**src/rtl/mips_pkg.sv**
```systemverilog
// Shared MIPS front-end definitions: opcode/funct constants, reset PC,
// instruction-fetch FSM states and next-PC source selection.
package mips_pkg;

    localparam logic [31:0] PC_RESET_VAL = 32'h0000_3000;

    localparam logic [5:0] OP_RTYPE = 6'h00;
    localparam logic [5:0] OP_J     = 6'h02;
    localparam logic [5:0] OP_JAL   = 6'h03;
    localparam logic [5:0] OP_BEQ   = 6'h04;
    localparam logic [5:0] FUNCT_JR = 6'h08;

    typedef enum logic [1:0] {
        S_REQ  = 2'd0,
        S_WAIT = 2'd1,
        S_HOLD = 2'd2,
        S_ERR  = 2'd3
    } fetch_state_e;

    typedef enum logic [1:0] {
        NPC_SEQ = 2'd0,
        NPC_BR  = 2'd1,
        NPC_J   = 2'd2,
        NPC_JR  = 2'd3
    } npc_sel_e;

endpackage

```
**src/rtl/npc_calc.sv**
```systemverilog
// Next-PC selection for the held instruction: jr > jump > taken beq > sequential,
// plus a flag for a target that is not word-aligned.
module npc_calc
    import mips_pkg::*;
#(
    parameter int ADDR_W = 32
) (
    input  logic [ADDR_W-1:0] pc_plus4_i,
    input  logic [25:0]       instr_idx_i,
    input  logic              br_taken_i,
    input  logic              jump_i,
    input  logic              jr_i,
    input  logic [ADDR_W-1:0] jr_target_i,
    output logic [ADDR_W-1:0] npc_o,
    output logic              misaligned_o
);

    npc_sel_e          sel;
    logic [ADDR_W-1:0] br_target;
    logic [ADDR_W-1:0] j_target;

    // Branch offset is the sign-extended word offset, relative to pc+4.
    assign br_target = pc_plus4_i + {{(ADDR_W-18){instr_idx_i[15]}}, instr_idx_i[15:0], 2'b00};
    assign j_target  = {pc_plus4_i[ADDR_W-1:28], instr_idx_i, 2'b00};

    // NOTE: every signal driven from always_comb gets a default first, so no path leaves it unassigned (no latch).
    always_comb begin
        sel = NPC_SEQ;
        if (jr_i)            sel = NPC_JR;
        else if (jump_i)     sel = NPC_J;
        else if (br_taken_i) sel = NPC_BR;
    end

    always_comb begin
        npc_o = pc_plus4_i;
        unique case (sel)
            NPC_JR:  npc_o = jr_target_i;
            NPC_J:   npc_o = j_target;
            NPC_BR:  npc_o = br_target;
            default: npc_o = pc_plus4_i;
        endcase
    end

    assign misaligned_o = |npc_o[1:0];

endmodule

```
**src/rtl/instr_fetch_unit.sv**
```systemverilog
// Instruction fetch: owns the PC, runs one memory fetch at a time and holds the
// fetched word for decode until it retires, then follows the decoder's redirect.
module instr_fetch_unit
    import mips_pkg::*;
#(
    parameter int                ADDR_W   = 32,
    parameter logic [ADDR_W-1:0] PC_RESET = PC_RESET_VAL
) (
    input  logic              clk,
    input  logic              rst_n,
    output logic              imem_req,
    output logic [ADDR_W-1:0] imem_addr,
    input  logic              imem_ready,
    input  logic              imem_rvalid,
    input  logic [31:0]       imem_rdata,
    output logic              instr_valid,
    input  logic              instr_ready,
    output logic [31:0]       instr,
    output logic [ADDR_W-1:0] pc_out,
    output logic [ADDR_W-1:0] pc_plus4,
    input  logic              br_taken,
    input  logic              jump,
    input  logic              jr,
    input  logic [ADDR_W-1:0] jr_target,
    output logic              fetch_err
);

    fetch_state_e      state_q, state_d;
    logic [ADDR_W-1:0] pc_q, pc_d;
    logic [31:0]       instr_q, instr_d;
    logic              live_q;
    logic [ADDR_W-1:0] npc;
    logic              npc_misaligned;
    logic              retire;

    assign retire   = instr_valid & instr_ready;
    assign pc_plus4 = pc_q + ADDR_W'(4);

    npc_calc #(.ADDR_W(ADDR_W)) u_npc_calc (
        .pc_plus4_i   (pc_plus4),
        .instr_idx_i  (instr_q[25:0]),
        .br_taken_i   (br_taken),
        .jump_i       (jump),
        .jr_i         (jr),
        .jr_target_i  (jr_target),
        .npc_o        (npc),
        .misaligned_o (npc_misaligned)
    );

    // NOTE: sequential state is updated with non-blocking assignments only, so every flop samples pre-edge values.
    always_ff @(posedge clk or negedge rst_n) begin
        if (!rst_n) state_q <= S_REQ;
        else        state_q <= state_d;
    end

    always_comb begin
        state_d = state_q;
        unique case (state_q)
            S_REQ:   if (imem_req && imem_ready) state_d = S_WAIT;
            S_WAIT:  if (imem_rvalid)            state_d = S_HOLD;
            S_HOLD:  if (instr_ready)            state_d = npc_misaligned ? S_ERR : S_REQ;
            S_ERR:   state_d = S_ERR;
            default: state_d = S_REQ;
        endcase
    end

    // live_q keeps the request low for the first cycle after reset is released.
    always_comb begin
        imem_req    = (state_q == S_REQ) && live_q;
        instr_valid = (state_q == S_HOLD);
        fetch_err   = (state_q == S_ERR);
    end

    always_comb begin
        pc_d    = pc_q;
        instr_d = instr_q;
        if (state_q == S_WAIT && imem_rvalid) instr_d = imem_rdata;
        if (retire && !npc_misaligned)        pc_d    = npc;
    end

    always_ff @(posedge clk or negedge rst_n) begin
        if (!rst_n) begin
            pc_q    <= PC_RESET;
            instr_q <= '0;
            live_q  <= 1'b0;
        end else begin
            pc_q    <= pc_d;
            instr_q <= instr_d;
            live_q  <= 1'b1;
        end
    end

    assign imem_addr = pc_q;
    assign instr     = instr_q;
    assign pc_out    = pc_q;

endmodule

```
**config.mk**
```make
export PLATFORM = asap7
export DESIGN_NAME = instr_fetch_unit
export DESIGN_NICKNAME = d
export VERILOG_FILES = /design/src/rtl/mips_pkg.sv /design/src/rtl/npc_calc.sv /design/src/rtl/instr_fetch_unit.sv
export SDC_FILE = /design/constraint.sdc
export NUM_CORES = 1
export LEC_CHECK = 0
export BUFFER_PORTS_ARGS = -buffer_cell BUFx2_ASAP7_75t_R
export CORE_MARGIN = 1
export CORE_UTILIZATION = 45
export CORNER = WC
export CTS_CLUSTER_DIAMETER = 10
export DETAILED_ROUTE_END_ITERATION = 8
export PLACE_DENSITY = 0.7
export SLEW_MARGIN = 20
export SYNTH_ARGS = -nofsm -noshare
export SYNTH_HDL_FRONTEND = slang
export SYNTH_SLANG_ARGS = --single-unit
```
**constraint.sdc**
```tcl
# times in ps, capacitances in fF
create_clock -name clk -period 1570 [get_ports clk]
set_input_delay 78.5 -clock clk [delete_from_list [all_inputs] [get_ports clk]]
set_output_delay 78.5 -clock clk [all_outputs]
set_load 2 [all_outputs]
```
---- After elaboration in Yosys (flattened, before gate mapping) ----
Cells that the tools add are included.
cells by class
  multiplexer cells ....................... 9
  $add $sub $neg .......................... 2
  bitwise gates (word level) .............. 1
  equal/unequal tests ..................... 9
  reductions and logical operators ........ 8
operators by type and width
  cell                     number
  $pmux W32 S3             1
  $add A32 B3 Y32 const B  1
  $add A32 B32 Y32         1
  $mux W2                  6
  $eq A2 B2 Y1 const B     4
  $pmux W2 S4              1
  $eq A2 B1 Y1 const B     2
  $logic_and A1 B1 Y1      4
  $ne A2 B2 Y1 const B     2
  $reduce_and A3 Y1        1
  $logic_not A2 Y1         1
  $ne A2 B1 Y1 const B     1
  $reduce_or A2 Y1         1
  $and A1 B1 Y1            1
  $logic_not A1 Y1         1
  $mux W1                  1
storage, ports and cells
  output and inout port bits .............. 131
  flip-flop bits (word level) ............. 67

---- Logic depth before layout (Yosys ltp) ----
Gate-level depths: netlist of run 1.
  depth in word-level cells ............... 9
  gate-level depth with buffers ........... 17
  gate-level depth less buffers ........... 15

---- By module ----
A second synthesis of run 1 with hierarchy kept.
unflattened totals
  cell total of the unflattened synthesis .. 844
  area, all modules ....................... 101.112 µm²
modules (own cells, without submodules)
  module            instances  cells each  area each (µm²)  sequential area each (µm²)
  instr_fetch_unit  1          409         54.252           25.398
  npc_calc          1          435         46.860           0.000

---- Worst setup path after synthesis of run 1 ----
No wires, ideal clock.
  path type ............................... register to register
  from .................................... register pc_q[2], in the netlist imem_addr[2]
  to ...................................... register pc_q[19], in the netlist imem_addr[19]
  required time ........................... 1,532.1 ps
  cell stages (with the launch flop) ...... 16
  setup time .............................. 37.9 ps
  arrival time ............................ 783.3 ps
  clock period less this slack ............ 821.2 ps
  slack ................................... 748.8 ps
  path through ............................ DFFASRHQNx1 > BUFx3 > NOR2x1 > XNOR2x2 > FAx1 > NOR2x1 > OR2x2 > OA211x2 > OA21x2 > OAI21x1 > OR3x1 > AND3x1 > XNOR2x2 > OA21x2 > OA211x2 > AOI21x1
between the ends
  cells in the longest elaborated chain, start to end .. 3
RTL lines
  item                    line                    text
  start, declared         instr_fetch_unit.sv:29  logic [ADDR_W-1:0] pc_q, pc_d;
  start signal, assigned  instr_fetch_unit.sv:87  pc_q <= pc_d;
  $add A32 B3 Y32         instr_fetch_unit.sv:37  assign pc_plus4 = pc_q + ADDR_W'(4);
  named net pc_plus4[4]   instr_fetch_unit.sv:20  output logic [ADDR_W-1:0] pc_plus4,
  $add A32 B32 Y32        npc_calc.sv:23          assign br_target = pc_plus4_i + {{(ADDR_W-18){instr_idx_i[15]}}, instr_idx_i[15:0], 2'b00};
  $pmux W32 S3            npc_calc.sv:36          unique case (sel)
The timed path passes the listed nets, and every way through them passes these cells.
A chain may end at the register's enable or synchronous reset.

---- Final worst setup path of run 1 ----
  from .................................... register pc_q[4], in the netlist imem_addr[4]
  to ...................................... register pc_q[26], in the netlist imem_addr[26]
between the ends
  cells in the longest elaborated chain, start to end .. 3
RTL lines
  item               line
  $add A32 B3 Y32 *  instr_fetch_unit.sv:37
  $add A32 B32 Y32   npc_calc.sv:23
  $pmux W32 S3 *     npc_calc.sv:36
Mark *: on every way between the ends. The rest lies on a longest branch, timed or not.

==> out/metrics.csv, run 1 <==
metric,value,unit
I/O pins,203,
DRC,0,
share of the cycle needed by the critical path after routing,0.617,
Final setup viols,0,
Tightest Pin Transition,242,ps
# fillers,1368,
I/O Buffers,202,
gpl congestion,0.607,
Pint,0.000278,W
Max-Slew Margin vs Limit,0.245,
vias in the first global route,8605,
Final Cell Area,127,um2
M3 global-route usage,0.218,
dpl ws,626,ps
Worst setup EP type,flop,
global routing usage on M4,0.0277,
total power,0.000527,W
core footprint,240,um2
Starting DRT DRC Count,286,
nets@finish,1195,
Initial Utilization,0.460,
Synth Warn #,1,
post-cts sizing count,0,
status,finished clean,
M4 wire length,335,um
clock power share,0.055,
M2 WL,1100,um
RSZ-0062 raised after global routing,false,
sequential power share,0.195,
"Reg clk slew, reported paths",43,ps
CP arrival,1039,ps
DR pass1 iterations,4,
#FFs+latches synth,67,
largest area contributor in the netlist,DFFASRHQNx1,
Hold WC Path Type,in2reg,
HPWL Detailed,2290,um
die area,312,um2
DP Area,124,um2
Crit Path Max Fanout,19,
Syn Area/Cell,0.120,um2
min cycle time layout,969,ps
clock root buffer master,BUFx4,
Net Sw Frac,0.471,
Post-CTS Setup Inserts,0,
net switching power,0.000248,W
Synth Instances,919,
"Cell Area, Synth",111,um2
die width,17.7,um
CTS H-tree lvls,3,
Max Clock Skew,7.42,ps
GRT Total Usage,0.111,
largest net degree at the start of global routing,43,
Setup TNS,0,ps
Via Count,9550,
leakage,1220,nW
ratio of cells with drive above 1 in the final layout,0.418,
Netlist cell types,47,
main area contributors after synthesis,"DFFASRHQNx1, XNOR2x2, AO21x1, BUFx2, NOR2x1",
Comb power frac,0.750,
Clock Sinks,67,
pwr dens,4140,mW/mm2
reg2reg setup slack,601,ps
max_cap viols,0,
Worst setup SP type,flop,
floorplan row count,57,
Vias/cell,7.70,
M3 WL post-DR,1410,um
max-slew violation count,0,
Die Y,17.7,um
Synth async-reset ratio,1.00,
CTS max path bufs,2,
gr ovfl total,0,
global-route wire length before repair,4520,um
latest clock arrival within the worst-skew pair,98,ps
WL per Instance,2.39,um
Ant. Diodes,0,
top cell type's share of synthesized area,0.230,
Main synth FF type,DFFASRHQNx1,
global route hottest layer,M2,
"Hold Violations, Final",0,
final worst slack,601,ps
critical path data required time,1640,ps
fmax,1030,MHz
sequential fraction of the synthesis area,0.230,
M2 Use GR,0.260,
Antenna Nets Post-Route,0,
DRT Wirelength,2970,um
Area Growth Syn to Fin,15.3,%
Max VDD drop,1560,uV
CTS tree,built,
Setup CP Type,reg2reg,
total CTS buffers,9,
-- synth_stat cells (21+ instances only) --
cell,count
AO221x1,31
NOR2x1,64
AND2x2,29
BUFx2,96
OR4x1,26
OA21x2,44
AO21x1,89
XNOR2x2,57
NAND2x1,32
OR2x2,28
AND4x1,24
DFFASRHQNx1,67
OR3x1,38
AOI21x1,21
INVx1,96
AND3x1,30
-- per-layer routing --
metal,up-vias,share of wire
M1,3538,-
M2,5146,0.37
M3,728,0.47
M7,-,0
M4,138,0.11
M5,0,0.044
M6,0,0
-- sequential cells by signal, indices dropped and copies added, names as in the netlist --
name / cells
live_q: 1
state_q: 2
imem_addr: 32
instr: 32
-- kinds of logic (layout without fill, tap and decap cells) --
family	count (synthesis)	after routing	share of synthesized area
adder cells (fa/ha/maj)	7	7	0.00897
AO/OA/AOI/OAI	282	282	0.304
flip-flops	67	67	0.230
XOR/XNOR	64	64	0.0932
AND/OR/NAND/NOR	292	292	0.248
other	1	68	0.000396
buffers and inverters	206	347	0.115
-- area by class of cell --
class / instances / area [um2] / share of cell area
clock inverters: 7 / 1.14 / 0.00892
tie cells: 68 / 2.97 / 0.0233
clock buffers: 9 / 0.919 / 0.00720
well taps: 114 / 3.32 / 0.0261
inverters: 98 / 4.33 / 0.0340
multi-input cells: 645 / 72.4 / 0.568
flip-flops and latches: 67 / 25.4 / 0.199
repair buffers: 233 / 17.0 / 0.133
-- power groups by stage --
stage / registers [W] / logic (W) / clock network [W]
after floorplan: 0.0000814 / 0.000356 / 0
after global placement: 0.000103 / 0.000393 / 0
after detailed placement: 0.000103 / 0.000394 / 0
after CTS: 0.000102 / 0.000395 / 0.0000292
after global routing: 0.000105 / 0.000413 / 0.0000306
final: 0.000103 / 0.000396 / 0.0000289
-- critical path, cell delays in order, from the launching register on --
cell,delay (ps)
DFFASRHQNx1,158
OR4x1,73
BUFx2,69
NOR3x1,129
AND3x1,91
XNOR2x2,77
INVx1,37
AND5x1,73
AO21x1,30
AND2x2,30
AO21x1,44
OA22x2,44
AND4x1,46
OR4x1,27
-- cell usage in the layout, fill, tap and decap left out, drive strengths merged --
| master | n |
|---|---|
| OA22 | 10 |
| AND2 | 30 |
| OR4 | 26 |
| OR2 | 28 |
| NOR3 | 7 |
| OR3 | 38 |
| MAJ | 6 |
| NOR2 | 64 |
| OA21 | 44 |
| AO32 | 7 |
| AO22 | 5 |
| NAND2 | 33 |
| AND4 | 24 |
| AO221 | 31 |
| BUF | 242 |
| AND3 | 30 |
| OR5 | 3 |
| INV | 103 |
| NAND3 | 5 |
| XNOR2 | 60 |
| OAI21 | 19 |
| OA31 | 8 |
| AO21 | 90 |
| TIEHI | 68 |
| AO222 | 3 |
| OA211 | 17 |
| AOI21 | 21 |
| AO211 | 3 |
| XOR2 | 4 |
| AOI22 | 4 |
| DFFASRHQN | 67 |
| AND5 | 4 |
| OA33 | 3 |
| CKINVDC | 2 |
| OAI22 | 7 |
| AOI211 | 1 |
| AO31 | 4 |
| FA | 1 |
| AOI221 | 5 |
-- what timing repair did --
action | CTS | global route
hold buffers | 0 | 22
setup endpoints to repair | 0 | 0
hold endpoints to repair | 0 | 22
-- stage by stage --
| step | utilization | std cells | hold slack (ps) |
|---|---|---|---|
| detailed placement | 0.516 | 1203 | 106 |
| finish | 0.531 | 1241 | 6.68 |
| floorplan | - | 986 | 35.7 |
| global route | 0.531 | 1241 | 0.0204 |
| global placement | 0.516 | 1203 | 105 |
| CTS | 0.524 | 1219 | 1.32 |
-- worst paths after layout --
| kind | startpoint | endpoint | cells after the start |
|---|---|---|---|
| worst min-delay path | imem_rdata[19] | instr[19] | 2 |
| worst max register to register | imem_addr[4] | imem_addr[26] | 13 |
| max in group asynchronous | rst_n | imem_addr[13] | 2 |
| min in group asynchronous | rst_n | imem_addr[8] | 1 |
| worst max-delay path | imem_addr[4] | imem_addr[26] | 13 |
| worst min register to register | imem_addr[19] | imem_addr[19] | 1 |
Note: power is estimated with default switching activity, not from simulation.
==> run 2, diff against run 1 <==
--- a/config.mk
+++ b/config.mk
@@ -11,7 +11,7 @@
 export CORNER = WC
 export CTS_CLUSTER_DIAMETER = 10
 export DETAILED_ROUTE_END_ITERATION = 8
-export PLACE_DENSITY = 0.7
+export PLACE_DENSITY = 0.72
 export SLEW_MARGIN = 20
 export SYNTH_ARGS = -nofsm -noshare
 export SYNTH_HDL_FRONTEND = slang
==> constraint.sdc (replaced) <==
# times in ps, capacitances in fF
create_clock -name clk -period 860 [get_ports clk]
set_input_delay 43 -clock clk [delete_from_list [all_inputs] [get_ports clk]]
set_output_delay 43 -clock clk [all_outputs]
set_load 2 [all_outputs]
==> out/metrics.csv, run 2 (same netlist as run 1, synthesis figures left out) <==
metric,value,unit,change
final worst slack,28.4,ps,was 601 ps
Max VDD drop,2770,uV,was 1560 uV
Clock Sinks,67,,unchanged
Antenna Nets Post-Route,0,,unchanged
die area,312,um2,unchanged
min cycle time layout,832,ps,was 969 ps
DRC,0,,unchanged
status,finished clean,,unchanged
post-cts sizing count,0,,unchanged
RSZ-0062 raised after global routing,false,,unchanged
reg2reg setup slack,28,ps,was 601 ps
max-slew violation count,0,,unchanged
DP Area,126,um2,was 124 um2
pwr dens,7360,mW/mm2,was 4140 mW/mm2
dpl ws,38.7,ps,was 626 ps
"slowest stage cell, crit path",DFFASRHQNx1,,unchanged
critical path data required time,928,ps,was 1640 ps
critical path's largest stage delay,122,ps,was 158 ps
core footprint,240,um2,unchanged
CTS max path bufs,2,,unchanged
Setup TNS,0,ps,unchanged
gpl congestion,0.597,,was 0.607
Vias/cell,7.60,,was 7.70
nets@finish,1271,,was 1195
post-cts hold buffer count,73,,was 0
fmax,1200,MHz,was 1030 MHz
Worst setup SP type,flop,,unchanged
DR pass1 iterations,4,,unchanged
Final Cell Area,134,um2,was 127 um2
# fillers,1347,,was 1368
total power,0.000986,W,was 0.000527 W
Crit Path Max Fanout,6,,was 19
Die Y,17.7,um,unchanged
"Reg clk slew, reported paths",44,ps,was 43 ps
CTS H-tree lvls,3,,unchanged
min-delay src,jr_target[5],,was imem_rdata[19]
GRT Total Usage,0.118,,was 0.111
reg2reg path depth,16,,was 13
crit path buf inv count,2,,unchanged
Area Growth Syn to Fin,21.2,%,was 15.3%
die width,17.7,um,unchanged
HPWL Detailed,2350,um,was 2290 um
CTS tree,built,,unchanged
M2 WL,1090,um,was 1100 um
clock root buffer master,BUFx4,,unchanged
max layer used,M5,,unchanged
DRT Wirelength,3140,um,was 2970 um
global-route wire length before repair,4780,um,was 4520 um
Post-CTS Setup Inserts,0,,unchanged
Ant. Diodes,0,,unchanged
Final setup viols,0,,unchanged
total CTS buffers,9,,unchanged
vias in the first global route,9106,,was 8605
CP arrival,900,ps,was 1039 ps
gr ovfl total,0,,unchanged
crit path from,imem_addr[2],,was imem_addr[4]
latest clock arrival within the worst-skew pair,100,ps,was 98 ps
Tightest Pin Transition,243,ps,was 242 ps
Setup CP Type,reg2reg,,unchanged
leakage,1320,nW,was 1220 nW
share of the cycle needed by the critical path after routing,0.967,,was 0.617
M3 WL post-DR,1520,um,was 1410 um
I/O pins,203,,unchanged
floorplan row count,57,,unchanged
Layout Utilization,0.558,,was 0.531
worst-path cell chain,BUFx2 -> AO21x1 -> AO221x1 -> INVx1 -> FAx1 -> NOR2x1 -> OR2x2 -> OA211x2 -> OA21x2 -> OAI21x1 -> OR3x1 -> AND3x1 -> XNOR2x2 -> OA21x2 -> OA211x2 -> AOI21x1,,was OR4x1 -> BUFx2 -> NOR3x1 -> AND3x1 -> XNOR2x2 -> INVx1 -> AND5x1 -> AO21x1 -> AND2x2 -> AO21x1 -> OA22x2 -> AND4x1 -> OR4x1
Critical R2R Capture,imem_addr[19],,was imem_addr[26]
M4 wire length,420,um,was 335 um
"commonest non-fill, non-tap cell in the layout",BUFx2,,unchanged
Hold WC Path Type,in2reg,,unchanged
largest net degree at the start of global routing,65,,was 43
Hold Path End,imem_addr[5],,was instr[19]
"Hold Violations, Final",0,,unchanged
Max-Slew Margin vs Limit,0.240,,was 0.245
"commonest non-fill, non-tap cells in the layout","BUFx2, INVx1, AO21x1",,unchanged
Starting DRT DRC Count,300,,was 286
FF-to-FF Start,imem_addr[2],,was imem_addr[4]
max_cap viols,0,,unchanged
ratio of cells with drive above 1 in the final layout,0.455,,was 0.418
Max Clock Skew,8.07,ps,was 7.42 ps
Via Count,10000,,was 9550
critical path's top delay family,compound AO/OA/AOI/OAI gates,,was simple AND/OR/NAND/NOR gates
Hold Crit Depth,4,,was 2
Initial Utilization,0.460,,unchanged
WL per Instance,2.38,um,was 2.39 um
Worst setup EP type,flop,,unchanged
I/O Buffers,202,,unchanged
run 2: changes by cell type in the layout (fill, tap and decap cells not counted):
cell,delta
INVx8,+2
INVx3,-1
INVx4,-1
INVx6,-1
CKINVDCx6p67,+2
INVx5,-1
BUFx2,+71
BUFx10,+2
BUFx3,+2
BUFx5,+1
run 2: area by class of cell:
cell class	count	area, um2	area share
clock buffer	9	0.919	0.00686
tie	68	2.97	0.0222
multi-input combinational	645	72.4	0.540
tap	114	3.32	0.0248
inverter	98	4.33	0.0323
sequential	67	25.4	0.190
clock inverter	7	1.75	0.0131
timing repair buffer	309	22.9	0.171
run 2: where the power goes:
part	internal [W]	total [W]	switching [W]
Sequential	0.000122	0.000170	0.0000479
Combinational	0.000377	0.000758	0.000380
Clock	0.0000207	0.0000582	0.0000375
Total	0.000520	0.000986	0.000465
run 2: worst max path at each step:
| stage | slack [ps] | endpoint | depth (start not counted) |
|---|---|---|---|
| after CTS | 32 | imem_addr[19] | 16 |
| after global routing | 4 | imem_addr[19] | 16 |
| after global placement | 49 | imem_addr[19] | 16 |
| after floorplan | 39 | imem_addr[19] | 15 |
| final | 28 | imem_addr[19] | 16 |
| after detailed placement | 39 | imem_addr[19] | 16 |
run 2: worst min-delay path, stage by stage:
cell	delay [ps]
BUFx2	23
OR2x2	33
AOI221x1	18
AOI21x1	14
run 2: stage by stage:
stage	instances	hold slack (ps)
final	1317	2.68
after detailed placement	1226	79.5
after global placement	1226	79.0
after global routing	1317	0.0777
after CTS	1315	1.51
after floorplan	986	0.158
run 2: metal layers:
layer	global-route usage	vias to the layer above
M4	0.0399	142
M5	0.0312	0
M2	0.267	5376
M6	0	0
M7	0	-
M3	0.236	808
M1	-	3688
==> run 3, diff against run 2 <==
--- a/config.mk
+++ b/config.mk
@@ -6,6 +6,7 @@
 export NUM_CORES = 1
 export LEC_CHECK = 0
 export BUFFER_PORTS_ARGS = -buffer_cell BUFx2_ASAP7_75t_R
+export CORE_ASPECT_RATIO = 1.5
 export CORE_MARGIN = 1
 export CORE_UTILIZATION = 45
 export CORNER = WC
==> out/metrics.csv, run 3 (same netlist as run 1, synthesis figures left out) <==
metric,value,unit,change
vias in the first global route,9377,,was 9106
Antenna Nets Post-Route,0,,unchanged
Ant. Diodes,0,,unchanged
max_cap viols,0,,unchanged
Final setup viols,0,,unchanged
Worst setup EP type,flop,,unchanged
Initial Utilization,0.459,,was 0.460
die width,14.8,um,was 17.7 um
HPWL Detailed,2420,um,was 2350 um
"commonest non-fill, non-tap cells in the layout","BUFx2, INVx1, AO21x1",,unchanged
gpl congestion,0.581,,was 0.597
total CTS buffers,9,,unchanged
I/O pins,203,,unchanged
floorplan row count,70,,was 57
CTS H-tree lvls,3,,unchanged
nets@finish,1273,,was 1271
latest clock arrival within the worst-skew pair,98,ps,was 100 ps
Layout Utilization,0.556,,was 0.558
Max Clock Skew,6.55,ps,was 8.07 ps
fmax,1200,MHz,about the same
pwr dens,7360,mW/mm2,about the same
Max VDD drop,1680,uV,was 2770 uV
CTS max path bufs,2,,unchanged
DR pass1 iterations,4,,unchanged
gr ovfl total,0,,unchanged
total power,0.000985,W,was 0.000986 W
Tightest Pin Transition,208,ps,was 243 ps
Worst setup SP type,flop,,unchanged
"Reg clk slew, reported paths",40,ps,was 44 ps
Vias/cell,7.49,,was 7.60
GRT Total Usage,0.123,,was 0.118
share of the cycle needed by the critical path after routing,0.972,,was 0.967
post-cts sizing count,0,,unchanged
status,finished clean,,unchanged
core footprint,241,um2,was 240 um2
Via Count,10100,,was 10000
Clock Sinks,67,,unchanged
Max-Slew Margin vs Limit,0.351,,was 0.240
"slowest stage cell, crit path",DFFASRHQNx1,,unchanged
DRC,0,,unchanged
Hold WC Path Type,in2reg,,unchanged
Final Cell Area,134,um2,about the same
ratio of cells with drive above 1 in the final layout,0.456,,was 0.455
I/O Buffers,202,,unchanged
"commonest non-fill, non-tap cell in the layout",BUFx2,,unchanged
max-slew violation count,0,,unchanged
Starting DRT DRC Count,304,,was 300
clock root buffer master,BUFx4,,unchanged
WL per Instance,2.37,um,was 2.38 um
Crit Path Max Fanout,10,,was 6
Hold Crit Depth,3,,was 4
Setup CP Type,reg2reg,,unchanged
min cycle time layout,836,ps,was 832 ps
reg2reg path depth,14,,was 16
largest net degree at the start of global routing,51,,was 65
RSZ-0062 raised after global routing,false,,unchanged
Setup TNS,0,ps,unchanged
"Hold Violations, Final",0,,unchanged
worst-path cell chain,NOR2x1 -> XNOR2x2 -> FAx1 -> NOR2x1 -> OR2x2 -> OA211x2 -> OA21x2 -> OAI21x1 -> OR3x1 -> AND3x1 -> XNOR2x2 -> OA21x2 -> OA211x2 -> AOI21x1,,was BUFx2 -> AO21x1 -> AO221x1 -> INVx1 -> FAx1 -> NOR2x1 -> OR2x2 -> OA211x2 -> OA21x2 -> OAI21x1 -> OR3x1 -> AND3x1 -> XNOR2x2 -> OA21x2 -> OA211x2 -> AOI21x1
global-route wire length before repair,4860,um,was 4780 um
CP arrival,903,ps,was 900 ps
critical path's largest stage delay,146,ps,was 122 ps
Area Growth Syn to Fin,21.0,%,was 21.2%
critical path data required time,927,ps,was 928 ps
DRT Wirelength,3190,um,was 3140 um
Die Y,21.2,um,was 17.7 um
DP Area,126,um2,about the same
leakage,1310,nW,was 1320 nW
CTS tree,built,,unchanged
die area,314,um2,was 312 um2
run 3: report_power, final:
group | switching [W] | internal, W
logic | 0.000381 | 0.000376
clock network | 0.0000315 | 0.0000218
registers | 0.0000517 | 0.000122
total | 0.000464 | 0.000520
run 3: timing repair:
item	4_1_cts	5_1_grt
endpoints found under the hold margin	76	1
setup buffers	0	0
hold buffers	74	2
run 3: through the flow:
stage	setup slack (ps)	cells	hold WS (ps)
after floorplan	38.8	986	0.158
after global placement	49.8	1251	79.1
after detailed placement	34.3	1251	79.3
after CTS	30.6	1341	0.448
after global routing	6.80	1345	3.34
final	24.1	1345	8.34
run 3: final timing paths:
kind	startpoint	end	slack [ps]
max in group asynchronous	rst_n	imem_addr[18]	629
min	jr_target[28]	imem_addr[28]	8
min reg2reg	instr[26]	instr[26]	107
max	imem_addr[3]	imem_addr[19]	24
min in group asynchronous	rst_n	imem_addr[29]	26
max reg2reg	imem_addr[3]	imem_addr[19]	24
run 3: layer usage:
metal,wire length (um),global-route usage
M2,1010,0.245
M3,1720,0.275
M4,317,0.0335
M5,138,0.0408
M6,4,0
M7,2,0
run 3: area by class of cell:
type | count | area (um2)
fill | 1311 | 107
sequential | 67 | 25.4
timing repair buffer | 311 | 22.9
inverter | 98 | 4.33
clock inverter | 6 | 0.583
clock buffer | 10 | 1.12
multi-input combinational | 645 | 72.4
tie | 68 | 2.97
tap | 140 | 4.08
run 3: worst max-delay path, delay by kind of cell (launching register included):
kind | cells | cell delay, ps
XOR/XNOR | 2 | 129
flip-flops | 1 | 146
AO/OA/AOI/OAI | 6 | 233
AND/OR/NAND/NOR | 5 | 223
adder cells (fa/ha/maj) | 1 | 71
